<file path="src/rtl/segment_transition_pkg.sv">
// Shared types and constants for the segment transition controller.
// Mode encodings match the controller register file's transition_mode_t.
package segment_transition_pkg;

  localparam int RepWidthDef        = 16;
  localparam int SysTimeWidthDef    = 56;
  localparam int TransValueWidthDef = 64;

  localparam logic [RepWidthDef-1:0] RepInfinite = '1;

  typedef enum logic [7:0] {
    MODE_SYNC_IDX = 8'h00,
    MODE_SYS_TIME = 8'h01,
    MODE_GPIO     = 8'h02,
    MODE_EXT      = 8'hF0
  } transition_mode_t;

  typedef enum logic [2:0] {
    IDLE,
    WAIT_SYNC,
    WAIT_TIME,
    WAIT_GPIO,
    EXT_RUN
  } transition_state_t;

  function automatic logic is_known_mode(input logic [7:0] mode);
    return (mode == MODE_SYNC_IDX) || (mode == MODE_SYS_TIME) ||
           (mode == MODE_GPIO)     || (mode == MODE_EXT);
  endfunction

endpackage

</file>
<file path="src/rtl/segment_transition_if.sv">
// Request/status bundle between the controller register file (master)
// and the segment transition block (slave).
interface segment_transition_if #(
  parameter int RepWidth        = 16,
  parameter int SysTimeWidth    = 56,
  parameter int TransValueWidth = 64
);
  logic                       UPDATE;
  logic                       REQ_SEGMENT;
  logic [7:0]                 TRANSITION_MODE;
  logic [TransValueWidth-1:0] TRANSITION_VALUE;
  logic [RepWidth-1:0]        REP0;
  logic [RepWidth-1:0]        REP1;
  logic [SysTimeWidth-1:0]    SYS_TIME;
  logic [1:0]                 SYNC_IDX_ZERO;
  logic                       LOOP_END;
  logic [3:0]                 GPIO_IN;
  logic                       SEGMENT;
  logic                       SWAPPED;
  logic                       STOP;
  logic [RepWidth-1:0]        LOOP_CNT;

  modport master (
    output UPDATE, REQ_SEGMENT, TRANSITION_MODE, TRANSITION_VALUE, REP0, REP1,
           SYS_TIME, SYNC_IDX_ZERO, LOOP_END, GPIO_IN,
    input  SEGMENT, SWAPPED, STOP, LOOP_CNT
  );

  modport slave (
    input  UPDATE, REQ_SEGMENT, TRANSITION_MODE, TRANSITION_VALUE, REP0, REP1,
           SYS_TIME, SYNC_IDX_ZERO, LOOP_END, GPIO_IN,
    output SEGMENT, SWAPPED, STOP, LOOP_CNT
  );
endinterface

</file>
<file path="src/rtl/segment_transition_gpio_sync_edge.sv">
// Two-flop synchroniser for the asynchronous GPIO inputs plus a rising-edge
// detector; o_rise is combinational from the synchronised and previous bits.
module gpio_sync_edge (
  input  logic       CLK,
  input  logic       RST_N,
  input  logic [3:0] i_gpio,
  output logic [3:0] o_rise
);
  logic [3:0] r_sync1;
  logic [3:0] r_sync2;
  logic [3:0] r_prev;

  always_ff @(posedge CLK or negedge RST_N) begin
    if (!RST_N) begin
      r_sync1 <= '0;
      r_sync2 <= '0;
      r_prev  <= '0;
    end else begin
      r_sync1 <= i_gpio;
      r_sync2 <= r_sync1;
      r_prev  <= r_sync2;
    end
  end

  assign o_rise = r_sync2 & ~r_prev;
endmodule

</file>
<file path="src/rtl/segment_transition.sv">
// Chooses the active memory segment and when it changes: deferred swaps on
// sync/time/GPIO triggers, immediate swap plus auto-alternation in EXT mode.
module segment_transition
  import segment_transition_pkg::*;
#(
  parameter int RepWidth        = RepWidthDef,
  parameter int SysTimeWidth    = SysTimeWidthDef,
  parameter int TransValueWidth = TransValueWidthDef
) (
  input logic                 CLK,
  input logic                 RST_N,
  segment_transition_if.slave bus
);
  localparam logic [RepWidth-1:0] RepAllOnes = '1;

  transition_state_t       r_state;
  transition_state_t       w_state_next;
  logic                    r_req_seg;
  logic [7:0]              r_mode;
  logic [SysTimeWidth-1:0] r_time_target;
  logic [1:0]              r_gpio_sel;
  logic                    r_segment, w_segment_next;
  logic                    r_swapped, w_swapped_next;
  logic                    r_stop, w_stop_next;
  logic [RepWidth-1:0]     r_loop_cnt, w_loop_cnt_next;

  logic                    w_update_ok;
  logic                    w_trigger;
  logic [3:0]              w_gpio_rise;
  logic [RepWidth-1:0]     w_rep_cur;
  logic                    w_rep_finite;
  logic                    w_at_rep;
  logic [RepWidth-1:0]     w_cnt_inc;

  gpio_sync_edge u_gpio_sync_edge (
    .CLK    (CLK),
    .RST_N  (RST_N),
    .i_gpio (bus.GPIO_IN),
    .o_rise (w_gpio_rise)
  );

  assign w_update_ok  = bus.UPDATE && is_known_mode(bus.TRANSITION_MODE);
  assign w_rep_cur    = r_segment ? bus.REP1 : bus.REP0;
  assign w_rep_finite = (w_rep_cur != RepAllOnes);
  assign w_at_rep     = w_rep_finite && (r_loop_cnt == w_rep_cur);
  assign w_cnt_inc    = (r_loop_cnt == RepAllOnes) ? r_loop_cnt : r_loop_cnt + 1'b1;

  always_comb begin
    w_trigger = 1'b0;
    case (r_state)
      WAIT_SYNC: w_trigger = bus.SYNC_IDX_ZERO[r_req_seg];
      WAIT_TIME: w_trigger = (bus.SYS_TIME >= r_time_target);
      WAIT_GPIO: w_trigger = w_gpio_rise[r_gpio_sel];
      default:   w_trigger = 1'b0;
    endcase
  end

  always_ff @(posedge CLK or negedge RST_N) begin
    if (!RST_N) begin
      r_state       <= IDLE;
      r_req_seg     <= 1'b0;
      r_mode        <= 8'h00;
      r_time_target <= '0;
      r_gpio_sel    <= 2'd0;
      r_segment     <= 1'b0;
      r_swapped     <= 1'b0;
      r_stop        <= 1'b0;
      r_loop_cnt    <= '0;
    end else begin
      r_state    <= w_state_next;
      r_segment  <= w_segment_next;
      r_swapped  <= w_swapped_next;
      r_stop     <= w_stop_next;
      r_loop_cnt <= w_loop_cnt_next;
      if (w_update_ok) begin
        r_req_seg     <= bus.REQ_SEGMENT;
        r_mode        <= bus.TRANSITION_MODE;
        r_time_target <= bus.TRANSITION_VALUE[SysTimeWidth-1:0];
        r_gpio_sel    <= bus.TRANSITION_VALUE[1:0];
      end
    end
  end

  always_comb begin
    w_state_next = r_state;
    if (w_update_ok) begin
      case (bus.TRANSITION_MODE)
        MODE_SYNC_IDX: w_state_next = WAIT_SYNC;
        MODE_SYS_TIME: w_state_next = WAIT_TIME;
        MODE_GPIO:     w_state_next = WAIT_GPIO;
        default:       w_state_next = EXT_RUN;
      endcase
    end else if (w_trigger) begin
      w_state_next = IDLE;
    end
  end

  // A valid UPDATE masks any trigger in the same cycle; only EXT swaps at once.
  always_comb begin
    w_segment_next  = r_segment;
    w_swapped_next  = 1'b0;
    w_stop_next     = r_stop;
    w_loop_cnt_next = r_loop_cnt;
    if (w_update_ok) begin
      if (bus.TRANSITION_MODE == MODE_EXT) begin
        w_segment_next  = bus.REQ_SEGMENT;
        w_swapped_next  = 1'b1;
        w_stop_next     = 1'b0;
        w_loop_cnt_next = '0;
      end
    end else if (w_trigger) begin
      w_segment_next  = r_req_seg;
      w_swapped_next  = 1'b1;
      w_stop_next     = 1'b0;
      w_loop_cnt_next = '0;
    end else if (bus.LOOP_END) begin
      if (r_state == IDLE && !r_stop) begin
        if (w_at_rep) w_stop_next = 1'b1;
        else          w_loop_cnt_next = w_cnt_inc;
      end else if (r_state == EXT_RUN) begin
        if (w_at_rep) begin
          w_segment_next  = ~r_segment;
          w_swapped_next  = 1'b1;
          w_loop_cnt_next = '0;
        end else begin
          w_loop_cnt_next = w_cnt_inc;
        end
      end
    end
  end

  assign bus.SEGMENT  = r_segment;
  assign bus.SWAPPED  = r_swapped;
  assign bus.STOP     = r_stop;
  assign bus.LOOP_CNT = r_loop_cnt;
endmodule

</file>
<file path="src/flat_wrapper.sv">
// flat-port wrapper written by rule: the top's interface ports become plain ports
module segment_transition_flat import segment_transition_pkg::*;
#(
  parameter int RepWidth        = RepWidthDef,
  parameter int SysTimeWidth    = SysTimeWidthDef,
  parameter int TransValueWidth = TransValueWidthDef
)
  (CLK, RST_N, bus_UPDATE, bus_REQ_SEGMENT, bus_TRANSITION_MODE, bus_TRANSITION_VALUE, bus_REP0, bus_REP1, bus_SYS_TIME, bus_SYNC_IDX_ZERO, bus_LOOP_END, bus_GPIO_IN, bus_SEGMENT, bus_SWAPPED, bus_STOP, bus_LOOP_CNT);
  segment_transition_if #(.RepWidth(RepWidth), .SysTimeWidth(SysTimeWidth), .TransValueWidth(TransValueWidth)) bus_i ();
  input logic CLK;
  input logic RST_N;
  input wire logic [$bits(bus_i.UPDATE)-1:0] bus_UPDATE;
  input wire logic [$bits(bus_i.REQ_SEGMENT)-1:0] bus_REQ_SEGMENT;
  input wire logic [$bits(bus_i.TRANSITION_MODE)-1:0] bus_TRANSITION_MODE;
  input wire logic [$bits(bus_i.TRANSITION_VALUE)-1:0] bus_TRANSITION_VALUE;
  input wire logic [$bits(bus_i.REP0)-1:0] bus_REP0;
  input wire logic [$bits(bus_i.REP1)-1:0] bus_REP1;
  input wire logic [$bits(bus_i.SYS_TIME)-1:0] bus_SYS_TIME;
  input wire logic [$bits(bus_i.SYNC_IDX_ZERO)-1:0] bus_SYNC_IDX_ZERO;
  input wire logic [$bits(bus_i.LOOP_END)-1:0] bus_LOOP_END;
  input wire logic [$bits(bus_i.GPIO_IN)-1:0] bus_GPIO_IN;
  output wire logic [$bits(bus_i.SEGMENT)-1:0] bus_SEGMENT;
  output wire logic [$bits(bus_i.SWAPPED)-1:0] bus_SWAPPED;
  output wire logic [$bits(bus_i.STOP)-1:0] bus_STOP;
  output wire logic [$bits(bus_i.LOOP_CNT)-1:0] bus_LOOP_CNT;
  assign bus_i.UPDATE = bus_UPDATE;
  assign bus_i.REQ_SEGMENT = bus_REQ_SEGMENT;
  assign bus_i.TRANSITION_MODE = bus_TRANSITION_MODE;
  assign bus_i.TRANSITION_VALUE = bus_TRANSITION_VALUE;
  assign bus_i.REP0 = bus_REP0;
  assign bus_i.REP1 = bus_REP1;
  assign bus_i.SYS_TIME = bus_SYS_TIME;
  assign bus_i.SYNC_IDX_ZERO = bus_SYNC_IDX_ZERO;
  assign bus_i.LOOP_END = bus_LOOP_END;
  assign bus_i.GPIO_IN = bus_GPIO_IN;
  assign bus_SEGMENT = bus_i.SEGMENT;
  assign bus_SWAPPED = bus_i.SWAPPED;
  assign bus_STOP = bus_i.STOP;
  assign bus_LOOP_CNT = bus_i.LOOP_CNT;
  segment_transition #(.RepWidth(RepWidth), .SysTimeWidth(SysTimeWidth), .TransValueWidth(TransValueWidth)) u_core (.CLK(CLK), .RST_N(RST_N), .bus(bus_i));
endmodule
</file>
<file path="config.mk">
export PLATFORM = asap7
export DESIGN_NAME = segment_transition_flat
export DESIGN_NICKNAME = d
export VERILOG_FILES = /design/src/rtl/segment_transition_pkg.sv /design/src/rtl/segment_transition_if.sv /design/src/rtl/segment_transition_gpio_sync_edge.sv /design/src/rtl/segment_transition.sv /design/src/flat_wrapper.sv
export SDC_FILE = /design/constraint.sdc
export NUM_CORES = 1
export LEC_CHECK = 0
export ABC_AREA = 0
export BUFFER_PORTS_ARGS = -buffer_cell BUFx4_ASAP7_75t_R
export CAP_MARGIN = 20
export CORE_UTILIZATION = 50
export CORNER = BC
export CTS_BUF_LIST = BUFx16f_ASAP7_75t_R
export CTS_CLUSTER_SIZE = 10
export DETAILED_ROUTE_END_ITERATION = 10
export PLACE_DENSITY = 0.78
export SETUP_SLACK_MARGIN = 40.0
export SLEW_MARGIN = 0
export SYNTH_ARGS = -nofsm -noshare
export SYNTH_HDL_FRONTEND = slang
export SYNTH_SLANG_ARGS = --single-unit
</file>
<file path="constraint.sdc">
# times in ps, capacitances in fF
create_clock -name CLK -period 1040 [get_ports CLK]
set_input_delay 312 -clock CLK [delete_from_list [all_inputs] [get_ports CLK]]
set_output_delay 312 -clock CLK [all_outputs]
set_load 0.5 [all_outputs]
</file>
# Yosys cells after proc, flatten, opt, wreduce, memory -nomap -nowiden

Cells that the tools add are included.

Register bits: 93
Input port bits: 171
Output and inout bits: 19
Logic and storage cells: 87

$add $sub $neg: 1
Magnitude comparators: 3
Equal/unequal tests: 13
Multiplexer cells: 38
Bitwise operators: 3
Reductions and logical operators: 18

Operators by type and width:

| cell                                                                    | count |
|---|---|
| 16-bit 2-to-1 mux                                                       | 10 |
| 56-bit greater-or-equal comparator                                      | 1 |
| 1-bit 2-to-1 mux                                                        | 23 |
| 16-bit by 1-bit adder with 16-bit output, second input constant         | 1 |
| 16-bit == test                                                          | 1 |
| 16-bit == test, second input constant                                   | 1 |
| 16-bit inequality test, second input constant                           | 1 |
| 3-bit nonzero test                                                      | 4 |
| 3-bit one-hot mux with 3 select lines                                   | 1 |
| 8-bit by 1-bit == test with 1-bit output, second input constant         | 1 |
| 8-bit by 2-bit == test with 1-bit output, second input constant         | 1 |
| 8-bit == test, second input constant                                    | 1 |
| 8-bit logical NOT                                                       | 1 |
| 4-bit AND reduction                                                     | 2 |
| 3-bit by 2-bit == test with 1-bit output, second input constant         | 2 |
| 3-bit 2-to-1 mux                                                        | 2 |
| 5-bit AND reduction                                                     | 1 |
| 4-bit AND                                                               | 1 |
| 4-bit by 2-bit inequality test with 1-bit output, second input constant | 1 |
| 4-bit NOT                                                               | 1 |
| 4-bit nonzero test                                                      | 1 |
| 3-bit by 1-bit == test with 1-bit output, second input constant         | 1 |
| 3-bit == test, second input constant                                    | 1 |
| 1-bit logical AND                                                       | 3 |
| other kinds (11)                                                        | 13 |

# Logic depth before layout (Yosys ltp)

Gate-level depths: netlist of the first run.

Depth in word-level cells: 9
Depth in mapped cells: 13
Mapped depth without buffers: 10

# By module

A second synthesis of the first run with hierarchy kept.

Cell total of the unflattened synthesis: 626
Area total of the unflattened synthesis: 89.754 um2

Modules (own cells, without submodules):

| module             | instances | cells an instance | area each (um2) | seq. area each (um2) |
|---|---|---|---|---|
| segment_transition | 1         | 601               | 84.068          | 29.947 |
| gpio_sync_edge     | 1         | 25                | 5.686           | 4.549 |

# Worst setup path before layout of the first run

No wires, ideal clock.

Kind: input-to-reg
Start point: input port bus_TRANSITION_MODE[5]
End point: register u_core.r_loop_cnt[10] (netlist: u_core.bus.LOOP_CNT[10])
Library setup time: 14.6 ps
Data arrival time: 548.4 ps
Required time: 1025.4 ps
Slack: 477.0 ps
Cell stages on the path: 11
Path buffers: 3
Cells stage by stage: OR4x1 OR5x1 BUFx2 NAND2x1 OR2x2 OR3x1 BUFx6f OA21x2 BUFx12f AND4x1 AO21x2

Word-level cells in the longest chain between the ends: 7
Elaborated cells between the ends (all ways): 14
Classes of those cells: 5 x eq/ne; 1 x mux; 8 x reduce/logical

RTL lines:

| item                                                                                     | line                         | text |
|---|---|---|
| start: declaration                                                                       | flat_wrapper.sv:14           | `input wire logic [$bits(bus_i.TRANSITION_MODE)-1:0] bus_TRANSITION_MODE;` |
| 8-bit by 1-bit == test with 1-bit output / 8-bit logical NOT (equally long branches)     | segment_transition_pkg.sv:27 | `return (mode == MODE_SYNC_IDX) \|\| (mode == MODE_SYS_TIME) \|\|` |
| 1-bit logical OR (2 in series)                                                           | segment_transition_pkg.sv:27 |  |
| 1-bit logical OR                                                                         | segment_transition_pkg.sv:28 | `(mode == MODE_GPIO) \|\| (mode == MODE_EXT);` |
| 1-bit logical AND                                                                        | segment_transition.sv:42     | `assign w_update_ok = bus.UPDATE && is_known_mode(bus.TRANSITION_MODE);` |
| 4-bit by 2-bit inequality test with 1-bit output (no line), or another cell as far along | -                            |  |
| 4-bit AND reduction (no line)                                                            | -                            |  |
| end signal: assignment                                                                   | segment_transition.sv:74     | `r_loop_cnt <= w_loop_cnt_next;` |
| end: declaration                                                                         | segment_transition.sv:25     | `logic [RepWidth-1:0] r_loop_cnt, w_loop_cnt_next;` |

Parallel ways exist; a longest one is shown, timed or not.
A chain may end at the register's enable or synchronous reset.

# Final worst setup path of the first run

Start point: input port bus_TRANSITION_MODE[0]
End point: register u_core.r_loop_cnt[9] (netlist: u_core.bus.LOOP_CNT[9])

The elaborated chain is that of the path after synthesis.

==> key figures, run 1 <==
Clock tree
  – CTS tree: done
  – TritonCTS buffer count: 9
  – Max clock buf depth: 2
  – H-Tree Depth: 3
  – Setup bufs post-CTS: 0
  – Num Clock Sinks: 91
  – Worst-Skew Late Latency: slightly below 40 ps
  – Post-CTS Resized: 0
  – Clk root buf: BUFx16f
  – CTS Hold Bufs: 0
  – Reg clk slew, reported paths: roughly 10 ps

Placed design
  – Place WS: a little under 400 ps
  – DP Area: roughly 110 sq um
  – GP Congestion: between 0.5 and 0.6
  – Placed Cells: approximately 930
  – Hpwl dp: ~1500 um
  – Port Buffer Count: roughly 180

Synthesis
  – Synth top area share: roughly two fifths
  – Cell taking the most area after synthesis: DFFASRHQNx1
  – Yosys reg bits: roughly 90
  – Post-Syn Area: roughly 84 sq um
  – Yosys warnings: 1
  – Top cells by area, synth: DFFASRHQNx1 (41%), AO21x1 (9.9%), NOR2x1 (7.9%), XOR2x2 (5.7%), OA211x2 (3.5%)
  – Sequential share of the synthesized area: roughly two fifths
  – Top-count cell post-synth: AO21x1
  – Mapped Cells: between 500 and 600
  – Async set-reset flop share out of synthesis: 100%
  – Top_reg_cell synth: DFFASRHQNx1
  – Synth cell count leaders: AO21x1 (95), DFFASRHQNx1 (91), NOR2x1 (76), INVx1 (42), XOR2x2 (30)
  – Synth Area per Inst: around 0.14 sq um
  – Synth cell types: 38

Cells and area
  – Fillers: 877
  – Design area: about 110 sq um
  – N_diodes: 0
  – Fin cells: 944
  – Area Growth Syn to Fin: 31.5%
  – Share of cells above drive strength 1: between 30% and 40%
  – NumNets Final: approximately 1000

Detailed routing
  – DR vias/cell: roughly 7
  – Drt first pass iters: 4
  – M3 wire length: between 800 and 900 um
  – Final ANT Viol Nets: 0
  – M4 wire length: approximately 220 um
  – DR vias: ~6600
  – Total wire length: between 1500 and 2000 um
  – DR iter-0 viols: 163
  – Routed M2 length: around 660 um
  – DRC: 0
  – Wirelength per Cell: approximately 2.0 um

Timing
  – Final hold viol count: 0
  – RSZ-0062 raised after global routing: no
  – Fin. max-slew vios: 0
  – Worst Tran Pin Value: 229 ps
  – Post-route setup TNS: 0 ps
  – Maximum clock frequency: approximately 1600 MHz
  – Final setup fails: 0
  – Worst slew margin: between 20% and 30%
  – Final min period: just over 600 ps
  – Worst Skew: ~4.7 ps
  – Hold slack: between 30 and 40 ps
  – PnR worst setup slack: between 400 and 500 ps
  – Final Cycle Share: between 50% and 60%

Global routing
  – Pin count of the biggest net entering global routing: ~90
  – Vias in the first global route: about 6400
  – GRT Overall Usage: about 10%
  – First-pass GRT wire length: approximately 3000 um
  – Global route overflow: 0

Worst setup path
  – Max FO, Critical Path: between 40 and 50
  – Crit Reg-Reg Endpoint: u_core.bus.LOOP_CNT[11]
  – Max incr delay on CP: approximately 74 ps
  – Setup crit start kind: primary input
  – Critical path type: in -> reg
  – Worst path slowest cell: NAND2x2
  – R2R Setup Slk: roughly 680 ps
  – CP Capture Type: register
  – Crit-path cells: BUFx4 -> OR3x1 -> OR4x1 -> NAND2x2 -> OR5x1 -> OR4x1 -> AND2x2 -> OA21x2 -> AND5x1 -> AO21x1
  – Worst setup path start: bus_TRANSITION_MODE[0]
  – WP data required: 1061 ps
  – Top cell by count, worst path: OR4x1
  – Reg2reg start: u_core.bus.SEGMENT
  – Arr. time, crit path: around 640 ps
  – Reg2reg path depth: 10
  – Crit path capture: u_core.bus.LOOP_CNT[9]

Die
  – DIE AREA: approximately 220 sq um
  – Row count: 47
  – Die height: 15.0 um
  – Starting Density: 51.3%
  – I/O pin count: 190
  – Area of the core: around 160 sq um
  – Die width: between 10 and 15 um

Job
  – Max-cap viol count: 0

Power
  – Leakage: about 63 nW
  – Peak VDD IR: 2510 uV
  – Pwr dens: 5400 mW/mm^2

Min path
  – Min-delay worst type: reg -> reg

Status
  – Status: complete, no violations
## cell families (layout without fill, tap and decap cells)
kind of cell    Yosys count  count (layout)  share of synthesized area (%)
xor+xnor                 54              54                           10.4
other cells               1              91                         0.0519
buf+inv                  66             241                           4.79
compound gates          187             187                           23.3
simple gates            181             181                           19.7
fa+ha+maj                 5               5                          0.778
flops                    91              91                           40.9
## power breakdown
part	total, mW	internal, mW	switching [mW]
Clock	0.139	0.0818	0.0567
Sequential	0.201	0.159	0.0421
Combinational	0.260	0.158	0.102
## critical path, delay by kind of cell
family | cells | cell delay, ps
AND/OR/NAND/NOR | 7 | 249
AO/OA/AOI/OAI | 2 | 50
buffers and inverters | 1 | 17
## metrics by stage
step                power [mW]  utilization [%]
global route             0.617             67.4
finish                   0.599             67.4
floorplan                0.415                -
CTS                      0.599             67.4
global placement         0.457             65.4
detailed placement       0.461             65.4
## cell type report
cell class | count | area (sq um) | share of cell area, %
multi-input combinational | 427 | 45.8 | 41.3
sequential | 91 | 34.5 | 31.1
timing repair buffer | 182 | 18.6 | 16.7
tie | 91 | 3.98 | 3.59
clock buffer | 9 | 2.89 | 2.60
tap | 94 | 2.74 | 2.47
inverter | 43 | 1.91 | 1.72
clock inverter | 7 | 0.525 | 0.473
## registers in the layout (all words and copies together) (netlist names), 3 cells and up
signal / cells
u_core.r_time_target: 55
u_core.u_gpio_sync_edge.r_prev: 4
u_core.u_gpio_sync_edge.r_sync2: 4
u_core.u_gpio_sync_edge.r_sync1: 4
u_core.bus.LOOP_CNT: 16
u_core.r_state: 3
## per-layer routing
metal  GRT usage (%)  vias to the layer above  share of wire (%)
M7                 0                        -                  0
M6                 0                        0                  0
M5              4.94                        2                7.1
M4              3.51                      106                 12
M3              19.1                      510                 46
M2              22.3                     3473                 35
M1                 -                     2487                  -
## how the worst min path moves through the flow
stage                                             startpoint                                  to  slack [ps]  depth (start not counted)
after floorplan           u_core.u_gpio_sync_edge.r_sync1[0]  u_core.u_gpio_sync_edge.r_sync2[0]          31                          1
after global placement    u_core.u_gpio_sync_edge.r_sync1[0]  u_core.u_gpio_sync_edge.r_sync2[0]          31                          1
after detailed placement  u_core.u_gpio_sync_edge.r_sync1[0]  u_core.u_gpio_sync_edge.r_sync2[0]          31                          1
after CTS                 u_core.u_gpio_sync_edge.r_sync1[1]  u_core.u_gpio_sync_edge.r_sync2[1]          30                          1
after global routing      u_core.u_gpio_sync_edge.r_sync1[3]  u_core.u_gpio_sync_edge.r_sync2[3]          32                          1
final                     u_core.u_gpio_sync_edge.r_sync1[1]  u_core.u_gpio_sync_edge.r_sync2[1]          31                          1
## layout by cell type, fill, tap and decap left out, types with 4 or more instances in the layout
master,count
AOI21x1,4
AO22x1,13
OA211x2,25
OR3x1,10
OR4x1,8
OR5x1,5
OA21x2,16
BUFx16f,9
AO221x1,14
XOR2x1,7
AND3x1,11
NOR2x1,76
OR2x2,8
DFFASRHQNx1,91
AO21x1,95
BUFx4,181
AND4x1,24
AND2x2,26
MAJx2,5
OAI21x1,8
TIEHIx1,91
INVx1,42
NAND2x1,7
XOR2x2,30
XNOR2x2,16
Note: power is estimated with default switching activity, not from simulation.
==> run 2, diff against run 1 <==
--- a/config.mk
+++ b/config.mk
@@ -8,12 +8,12 @@
 export ABC_AREA = 0
 export BUFFER_PORTS_ARGS = -buffer_cell BUFx4_ASAP7_75t_R
 export CAP_MARGIN = 20
-export CORE_UTILIZATION = 50
+export CORE_UTILIZATION = 49
 export CORNER = BC
 export CTS_BUF_LIST = BUFx16f_ASAP7_75t_R
 export CTS_CLUSTER_SIZE = 10
 export DETAILED_ROUTE_END_ITERATION = 10
-export PLACE_DENSITY = 0.78
+export PLACE_DENSITY = 0.79
 export SETUP_SLACK_MARGIN = 40.0
 export SLEW_MARGIN = 0
 export SYNTH_ARGS = -nofsm -noshare
==> constraint.sdc (replaced) <==
# times in ps, capacitances in fF
create_clock -name CLK -period 540 [get_ports CLK]
set_input_delay 162 -clock CLK [delete_from_list [all_inputs] [get_ports CLK]]
set_output_delay 162 -clock CLK [all_outputs]
set_load 0.5 [all_outputs]
==> run 2 against run 1 <==
Final area is 0.39% higher; final cell count increased by 0.21%; largest power group unchanged; flip-flop and latch count did not move.
==> key figures, run 2 (synthesis results as in run 1) <==
Worst setup path
  – Levels on crit path: 9 (was 10)
  – Max incr delay on CP: 56 ps (was 74 ps)
  – Crit path capture: u_core.bus.LOOP_CNT[11] (was u_core.bus.LOOP_CNT[9])
  – Crit-path cells: BUFx4 -> OR4x1 -> OR5x1 -> NAND2x1 -> OR2x2 -> OR3x1 -> OA21x2 -> AND5x1 -> AO21x2 (was BUFx4 -> OR3x1 -> OR4x1 -> NAND2x2 -> OR5x1 -> OR4x1 -> AND2x2 -> OA21x2 -> AND5x1 -> AO21x1)
  – Reg2reg start: u_core.bus.SEGMENT (unchanged)
  – WP data required: 562 ps (was 1061 ps)
  – Worst setup path start: bus_TRANSITION_MODE[5] (was bus_TRANSITION_MODE[0])
  – Arr. time, crit path: 473 ps (was 640 ps)
  – CP top delay family: simple AND/OR/NAND/NOR gates (unchanged)
  – Worst path buffer plus inverter count: 1 (unchanged)
  – Setup crit start kind: primary input (unchanged)
  – Crit Reg-Reg Endpoint: u_core.bus.LOOP_CNT[7] (was u_core.bus.LOOP_CNT[11])
  – CP Capture Type: register (unchanged)
  – R2R Setup Slk: 176 ps (was 677 ps)
  – Critical path type: in -> reg (unchanged)
  – Worst path slowest cell: OR5x1 (was NAND2x2)
  – Max FO, Critical Path: 17 (was 44)
  – Reg2reg path depth: 10 (unchanged)

Clock tree
  – Clk root buf: BUFx16f (unchanged)
  – CTS Hold Bufs: 0 (unchanged)
  – H-Tree Depth: 3 (unchanged)
  – Post-CTS Resized: 0 (unchanged)
  – Reg clk slew, reported paths: 13 ps (was 10 ps)
  – Setup bufs post-CTS: 0 (unchanged)
  – CTS tree: done (unchanged)
  – Worst-Skew Late Latency: 39 ps (about the same)
  – Max clock buf depth: 2 (unchanged)
  – TritonCTS buffer count: 9 (unchanged)
  – Num Clock Sinks: 91 (unchanged)

Cells and area
  – Area Growth Syn to Fin: 32.0% (was 31.5%)
  – NumNets Final: 1016 (unchanged)
  – Max FFs per register: 55 (unchanged)
  – N_diodes: 0 (unchanged)
  – Most frequent cells in the layout: BUFx4 (181), AO21x1 (95), DFFASRHQNx1 (91), TIEHIx1 (91), NOR2x1 (76) (unchanged)
  – Most common cell after layout, fill and taps aside: BUFx4 (unchanged)
  – Design area: 111 sq um (about the same)
  – Largest Register: u_core.r_time_target (unchanged)
  – Fillers: 893 (was 877)
  – Share of cells above drive strength 1: 39.1% (unchanged)

Detailed routing
  – DRC: 0 (unchanged)
  – DR iter-0 viols: 164 (was 163)
  – Drt first pass iters: 3 (was 4)
  – Wirelength per Cell: 2.03 um (was 1.97 um)
  – Final ANT Viol Nets: 0 (unchanged)
  – DR vias/cell: 6.90 (was 6.97)
  – DR vias: 6527 (was 6578)
  – Total wire length: 1930 um (was 1860 um)

Placed design
  – Hpwl dp: 1540 um (was 1480 um)
  – Port Buffer Count: 181 (unchanged)
  – DP Area: 108 sq um (was 107 sq um)
  – GP Congestion: 0.573 (was 0.576)

Timing
  – Maximum clock frequency: about 2200 MHz
  – Worst Skew: 4.20 ps (was 4.65 ps)
  – Final setup fails: 0 (unchanged)
  – Final hold viol count: 0 (unchanged)
  – Worst slew margin: 31.4% (was 28.6%)
  – Fin. max-slew vios: 0 (unchanged)
  – Final min period: 452 ps
  – Final Cycle Share: 83.6%
  – Post-route setup TNS: 0 ps (unchanged)
  – Worst Tran Pin Value: 219 ps (was 229 ps)
  – RSZ-0062 raised after global routing: no (unchanged)

Die
  – I/O pin count: 190 (unchanged)
  – Area of the core: 169 sq um (was 164 sq um)
  – Starting Density: 49.8% (was 51.3%)
  – Row count: 48 (was 47)
  – Die width: 15.1 um (was 15.0 um)
  – Die height: 15.1 um (was 15.0 um)
  – DIE AREA: 229 sq um (was 225 sq um)

Global routing
  – Pin count of the biggest net entering global routing: 110 (was 92)
  – Vias in the first global route: 6427 (was 6420)
  – GRT Overall Usage: 10.3% (was 10.1%)
  – Global route overflow: 0 (unchanged)
  – First-pass GRT wire length: 3020 um (was 2990 um)

Power
  – Pwr dens: 10400 mW/mm^2 (was 5400 mW/mm^2)
  – Peak VDD IR: 3800 uV (was 2510 uV)
  – Leakage: 63.0 nW (was 62.7 nW)

Status
  – Status: complete, no violations (unchanged)

Min path
  – Min-delay worst type: reg -> reg (unchanged)

Job
  – Max-cap viol count: 0 (unchanged)
## run 2: stage by stage
step	total power, mW	hold WS (ps)	util [%]	cells	setup WS [ps]
CTS	1.16	31.9	65.7	946	92.9
detailed placement	0.889	31.8	63.5	930	55.4
global placement	0.879	31.1	63.5	930	58.3
floorplan	0.799	30.8	-	675	127
global route	1.20	32.1	65.7	946	83.1
finish	1.16	30.9	65.7	946	88.5
## run 2: cell type report
| cell class | count | area, sq um | area share (%) |
|---|---|---|---|
| well taps | 96 | 2.80 | 2.51 |
| flip-flops and latches | 91 | 34.5 | 31.0 |
| repair buffers | 182 | 18.6 | 16.7 |
| inverters | 43 | 1.91 | 1.72 |
| clock inverters | 7 | 0.846 | 0.759 |
| tie cells | 91 | 3.98 | 3.57 |
| multi-input cells | 427 | 45.8 | 41.1 |
| clock buffers | 9 | 2.89 | 2.59 |
## run 2: per-layer routing
layer  GRT usage [%]  routed length [um]  vias up
M1                 -                   -     2486
M2              21.7                 663     3485
M3              19.8                 904      446
M4              4.28                 230      110
M5              4.83                 126        0
M6                 0                   0        0
M7                 0                   0        -
## run 2: worst min-delay path by stage
| stage | startpoint | endpoint | slack, ps | cells after the start |
|---|---|---|---|---|
| floorplan | u_core.u_gpio_sync_edge.r_sync1[0] | u_core.u_gpio_sync_edge.r_sync2[0] | 31 | 1 |
| global placement | u_core.u_gpio_sync_edge.r_sync1[3] | u_core.u_gpio_sync_edge.r_sync2[3] | 31 | 1 |
| detailed placement | u_core.u_gpio_sync_edge.r_sync1[1] | u_core.u_gpio_sync_edge.r_sync2[1] | 32 | 1 |
| CTS | u_core.u_gpio_sync_edge.r_sync1[1] | u_core.u_gpio_sync_edge.r_sync2[1] | 32 | 1 |
| global route | u_core.u_gpio_sync_edge.r_sync1[0] | u_core.u_gpio_sync_edge.r_sync2[0] | 32 | 1 |
| finish | u_core.u_gpio_sync_edge.r_sync1[0] | u_core.u_gpio_sync_edge.r_sync2[0] | 31 | 1 |
## run 2: worst register-to-register path, stage delays in order (launching register included)
cell,delay [ps]
DFFASRHQNx1,78
INVx3,42
AO21x1,27
XNOR2x2,26
OR4x1,26
OR5x1,31
OR4x1,30
AND2x2,18
OA21x2,31
AND5x1,33
AO21x1,16
## run 2: power breakdown
part | leakage [nW] | internal (mW) | switching, mW
clock | 3.41 | 0.160 | 0.115
combinational | 48.7 | 0.304 | 0.196
sequential | 10.9 | 0.305 | 0.0809
total | 63.0 | 0.769 | 0.392
==> run 3, diff against run 2 <==
==> constraint.sdc (replaced) <==
# times in ps, capacitances in fF
create_clock -name CLK -period 410 [get_ports CLK]
set_input_delay 123 -clock CLK [delete_from_list [all_inputs] [get_ports CLK]]
set_output_delay 123 -clock CLK [all_outputs]
set_load 0.5 [all_outputs]
==> run 3 against run 2 <==
Clock power rose by 32%; critical path type unchanged; final area increased by 0.80%; non-clock buffer count rose by 7; critical endpoint is now u_core.bus.LOOP_CNT[7]; flip-flop and latch count unchanged; first-iteration DRC count is 6.7% higher; utilization is 0.53 points higher; combinational power grew 38%; clock skew hardly changed.
==> key figures, run 3 (synthesis results as in run 1) <==
Placed design
  – Hpwl dp: 1490 um (was 1540 um)
  – Placed Cells: 935 (was 930)
  – GP Congestion: 0.586 (was 0.573)
  – DP Area: 108 sq um (about the same)
  – Port Buffer Count: 181 (unchanged)

Timing
  – RSZ-0062 raised after global routing: no (unchanged)
  – Maximum clock frequency: 2760 MHz
  – Worst Tran Pin Value: 311 ps (was 219 ps)
  – Final hold viol count: 0 (unchanged)
  – Final min period: 363 ps
  – Hold slack: 31.1 ps (was 30.9 ps)
  – Final setup fails: 0 (unchanged)
  – Worst slew margin: 2.82% (was 31.4%)
  – Worst Skew: 4.17 ps (was 4.20 ps)
  – Post-route setup TNS: 0 ps (unchanged)
  – Final Cycle Share: 88.5%
  – Fin. max-slew vios: 0 (unchanged)

Cells and area
  – Fin cells: 954 (was 946)
  – Post-route core utilization: 66.3% (was 65.7%)
  – Largest Register: u_core.r_time_target (unchanged)
  – NumNets Final: 1024 (was 1016)
  – Area Growth Syn to Fin: 33.1% (was 32.0%)
  – Design area: 112 sq um (was 111 sq um)
  – Max FFs per register: 55 (unchanged)
  – Most frequent cells in the layout: BUFx4 (181), AO21x1 (95), DFFASRHQNx1 (91), TIEHIx1 (91), NOR2x1 (77) (was BUFx4 (181), AO21x1 (95), DFFASRHQNx1 (91), TIEHIx1 (91), NOR2x1 (76))
  – N_diodes: 0 (unchanged)
  – Share of cells above drive strength 1: 39.6% (was 39.1%)
  – Most common cell after layout, fill and taps aside: BUFx4 (unchanged)

Global routing
  – Global route overflow: 0 (unchanged)
  – Pin count of the biggest net entering global routing: 110 (unchanged)
  – First-pass GRT wire length: 2980 um (was 3020 um)
  – Vias in the first global route: 6371 (was 6427)
  – GRT Overall Usage: 10.1% (was 10.3%)

Die
  – Row count: 48 (unchanged)
  – I/O pin count: 190 (unchanged)
  – Die height: 15.1 um (unchanged)
  – Starting Density: 49.8% (unchanged)
  – DIE AREA: 229 sq um (unchanged)
  – Area of the core: 169 sq um (unchanged)
  – Die width: 15.1 um (unchanged)

Detailed routing
  – Total wire length: 1880 um (was 1930 um)
  – Drt first pass iters: 4 (was 3)
  – DR iter-0 viols: 175 (was 164)
  – DR vias: 6586 (was 6527)
  – Final ANT Viol Nets: 0 (unchanged)
  – Wirelength per Cell: 1.97 um (was 2.03 um)
  – DR vias/cell: 6.90 (about the same)
  – DRC: 0 (unchanged)

Worst setup path
  – Crit-path cells: BUFx4 -> XOR2x1 -> OA211x2 -> AO221x1 -> AO221x1 -> AO221x1 -> OA21x2 -> OR3x1 -> BUFx6f -> NOR2x2 -> AND5x1 -> AO21x1 (was BUFx4 -> OR4x1 -> OR5x1 -> NAND2x1 -> OR2x2 -> OR3x1 -> OA21x2 -> AND5x1 -> AO21x2)
  – R2R Setup Slk: 59 ps (was 176 ps)
  – CP Capture Type: register (unchanged)
  – CP top delay family: compound AO/OA/AOI/OAI gates (was simple AND/OR/NAND/NOR gates)
  – Max incr delay on CP: 33 ps (was 56 ps)
  – Top cell by count, worst path: AO221x1
  – WP data required: 431 ps (was 562 ps)
  – Critical path type: in -> reg (unchanged)
  – Arr. time, crit path: 384 ps (was 473 ps)
  – Setup crit start kind: primary input (unchanged)
  – Worst path buffer plus inverter count: 2 (was 1)
  – Max FO, Critical Path: 11 (was 17)
  – Worst path slowest cell: AND5x1 (was OR5x1)

Power
  – Leakage: 63.8 nW (was 63.0 nW)
  – Pwr dens: 13900 mW/mm^2 (was 10400 mW/mm^2)
  – Peak VDD IR: 5900 uV (was 3800 uV)

Clock tree
  – Post-CTS Resized: 0 (unchanged)
  – CTS Hold Bufs: 0 (unchanged)
  – Worst-Skew Late Latency: 39 ps (about the same)
  – Max clock buf depth: 2 (unchanged)
  – TritonCTS buffer count: 9 (unchanged)
  – Num Clock Sinks: 91 (unchanged)
  – CTS tree: done (unchanged)
  – Clk root buf: BUFx16f (unchanged)
  – Reg clk slew, reported paths: 13 ps (about the same)
  – H-Tree Depth: 3 (unchanged)

Job
  – Max-cap viol count: 0 (unchanged)

Status
  – Status: complete, no violations (unchanged)

Min path
  – Min-delay worst type: reg -> reg (unchanged)
==> run 3: path summary, 6_finish.rpt <==
kind                       cells after the start                                 end                               start
max reg2reg                                   12                  u_core.bus.SEGMENT                  u_core.bus.SEGMENT
max                                           12              u_core.bus.LOOP_CNT[7]                    bus_SYS_TIME[51]
min                                            1  u_core.u_gpio_sync_edge.r_sync2[1]  u_core.u_gpio_sync_edge.r_sync1[1]
min reg2reg                                    1  u_core.u_gpio_sync_edge.r_sync2[1]  u_core.u_gpio_sync_edge.r_sync1[1]
min in group asynchronous                      1             u_core.bus.LOOP_CNT[11]                               RST_N
max in group asynchronous                      1            u_core.r_time_target[20]                               RST_N
==> run 3: report_power, final <==
part / internal [mW] / switching, mW / leakage (nW) / total (mW)
Combinational: 0.423 / 0.268 / 49.6 / 0.690
Sequential: 0.402 / 0.103 / 10.9 / 0.505
Clock: 0.211 / 0.152 / 3.43 / 0.363
==> run 3: per-stage QoR <==
step	total power, mW	worst slack (ps)
6_report	1.56	47.1
2_1_floorplan	1.05	36.9
3_3_place_gp	1.17	4.31
4_1_cts	1.55	47.2
3_5_place_dp	1.19	0.209
5_1_grt	1.61	41.1
==> run 3: per-layer routing <==
| metal | up-vias | routed length (um) | track usage, % |
|---|---|---|---|
| M7 | - | 0 | 0 |
| M6 | 0 | 0 | 0 |
| M5 | 0 | 115 | 3.84 |
| M4 | 107 | 239 | 5.39 |
| M3 | 456 | 859 | 19.1 |
| M2 | 3522 | 670 | 21.3 |
| M1 | 2501 | - | - |
==> run 3: final cells by class <==
cell class              count  area, sq um
clock inverters             7        0.860
inverters                  43         1.91
tie cells                  91         3.98
multi-input cells         428         46.0
fillers                   876         57.1
flip-flops and latches     91         34.5
clock buffers               9         2.89
well taps                  96         2.80
repair buffers            189         19.3
==> run 3: repair_timing <==
item / 4_1_cts / 5_1_grt
setup endpoints to repair: 3 / 1
pin swaps: 0 / 1
setup buffers: 0 / 2
gates cloned: 1 / 0
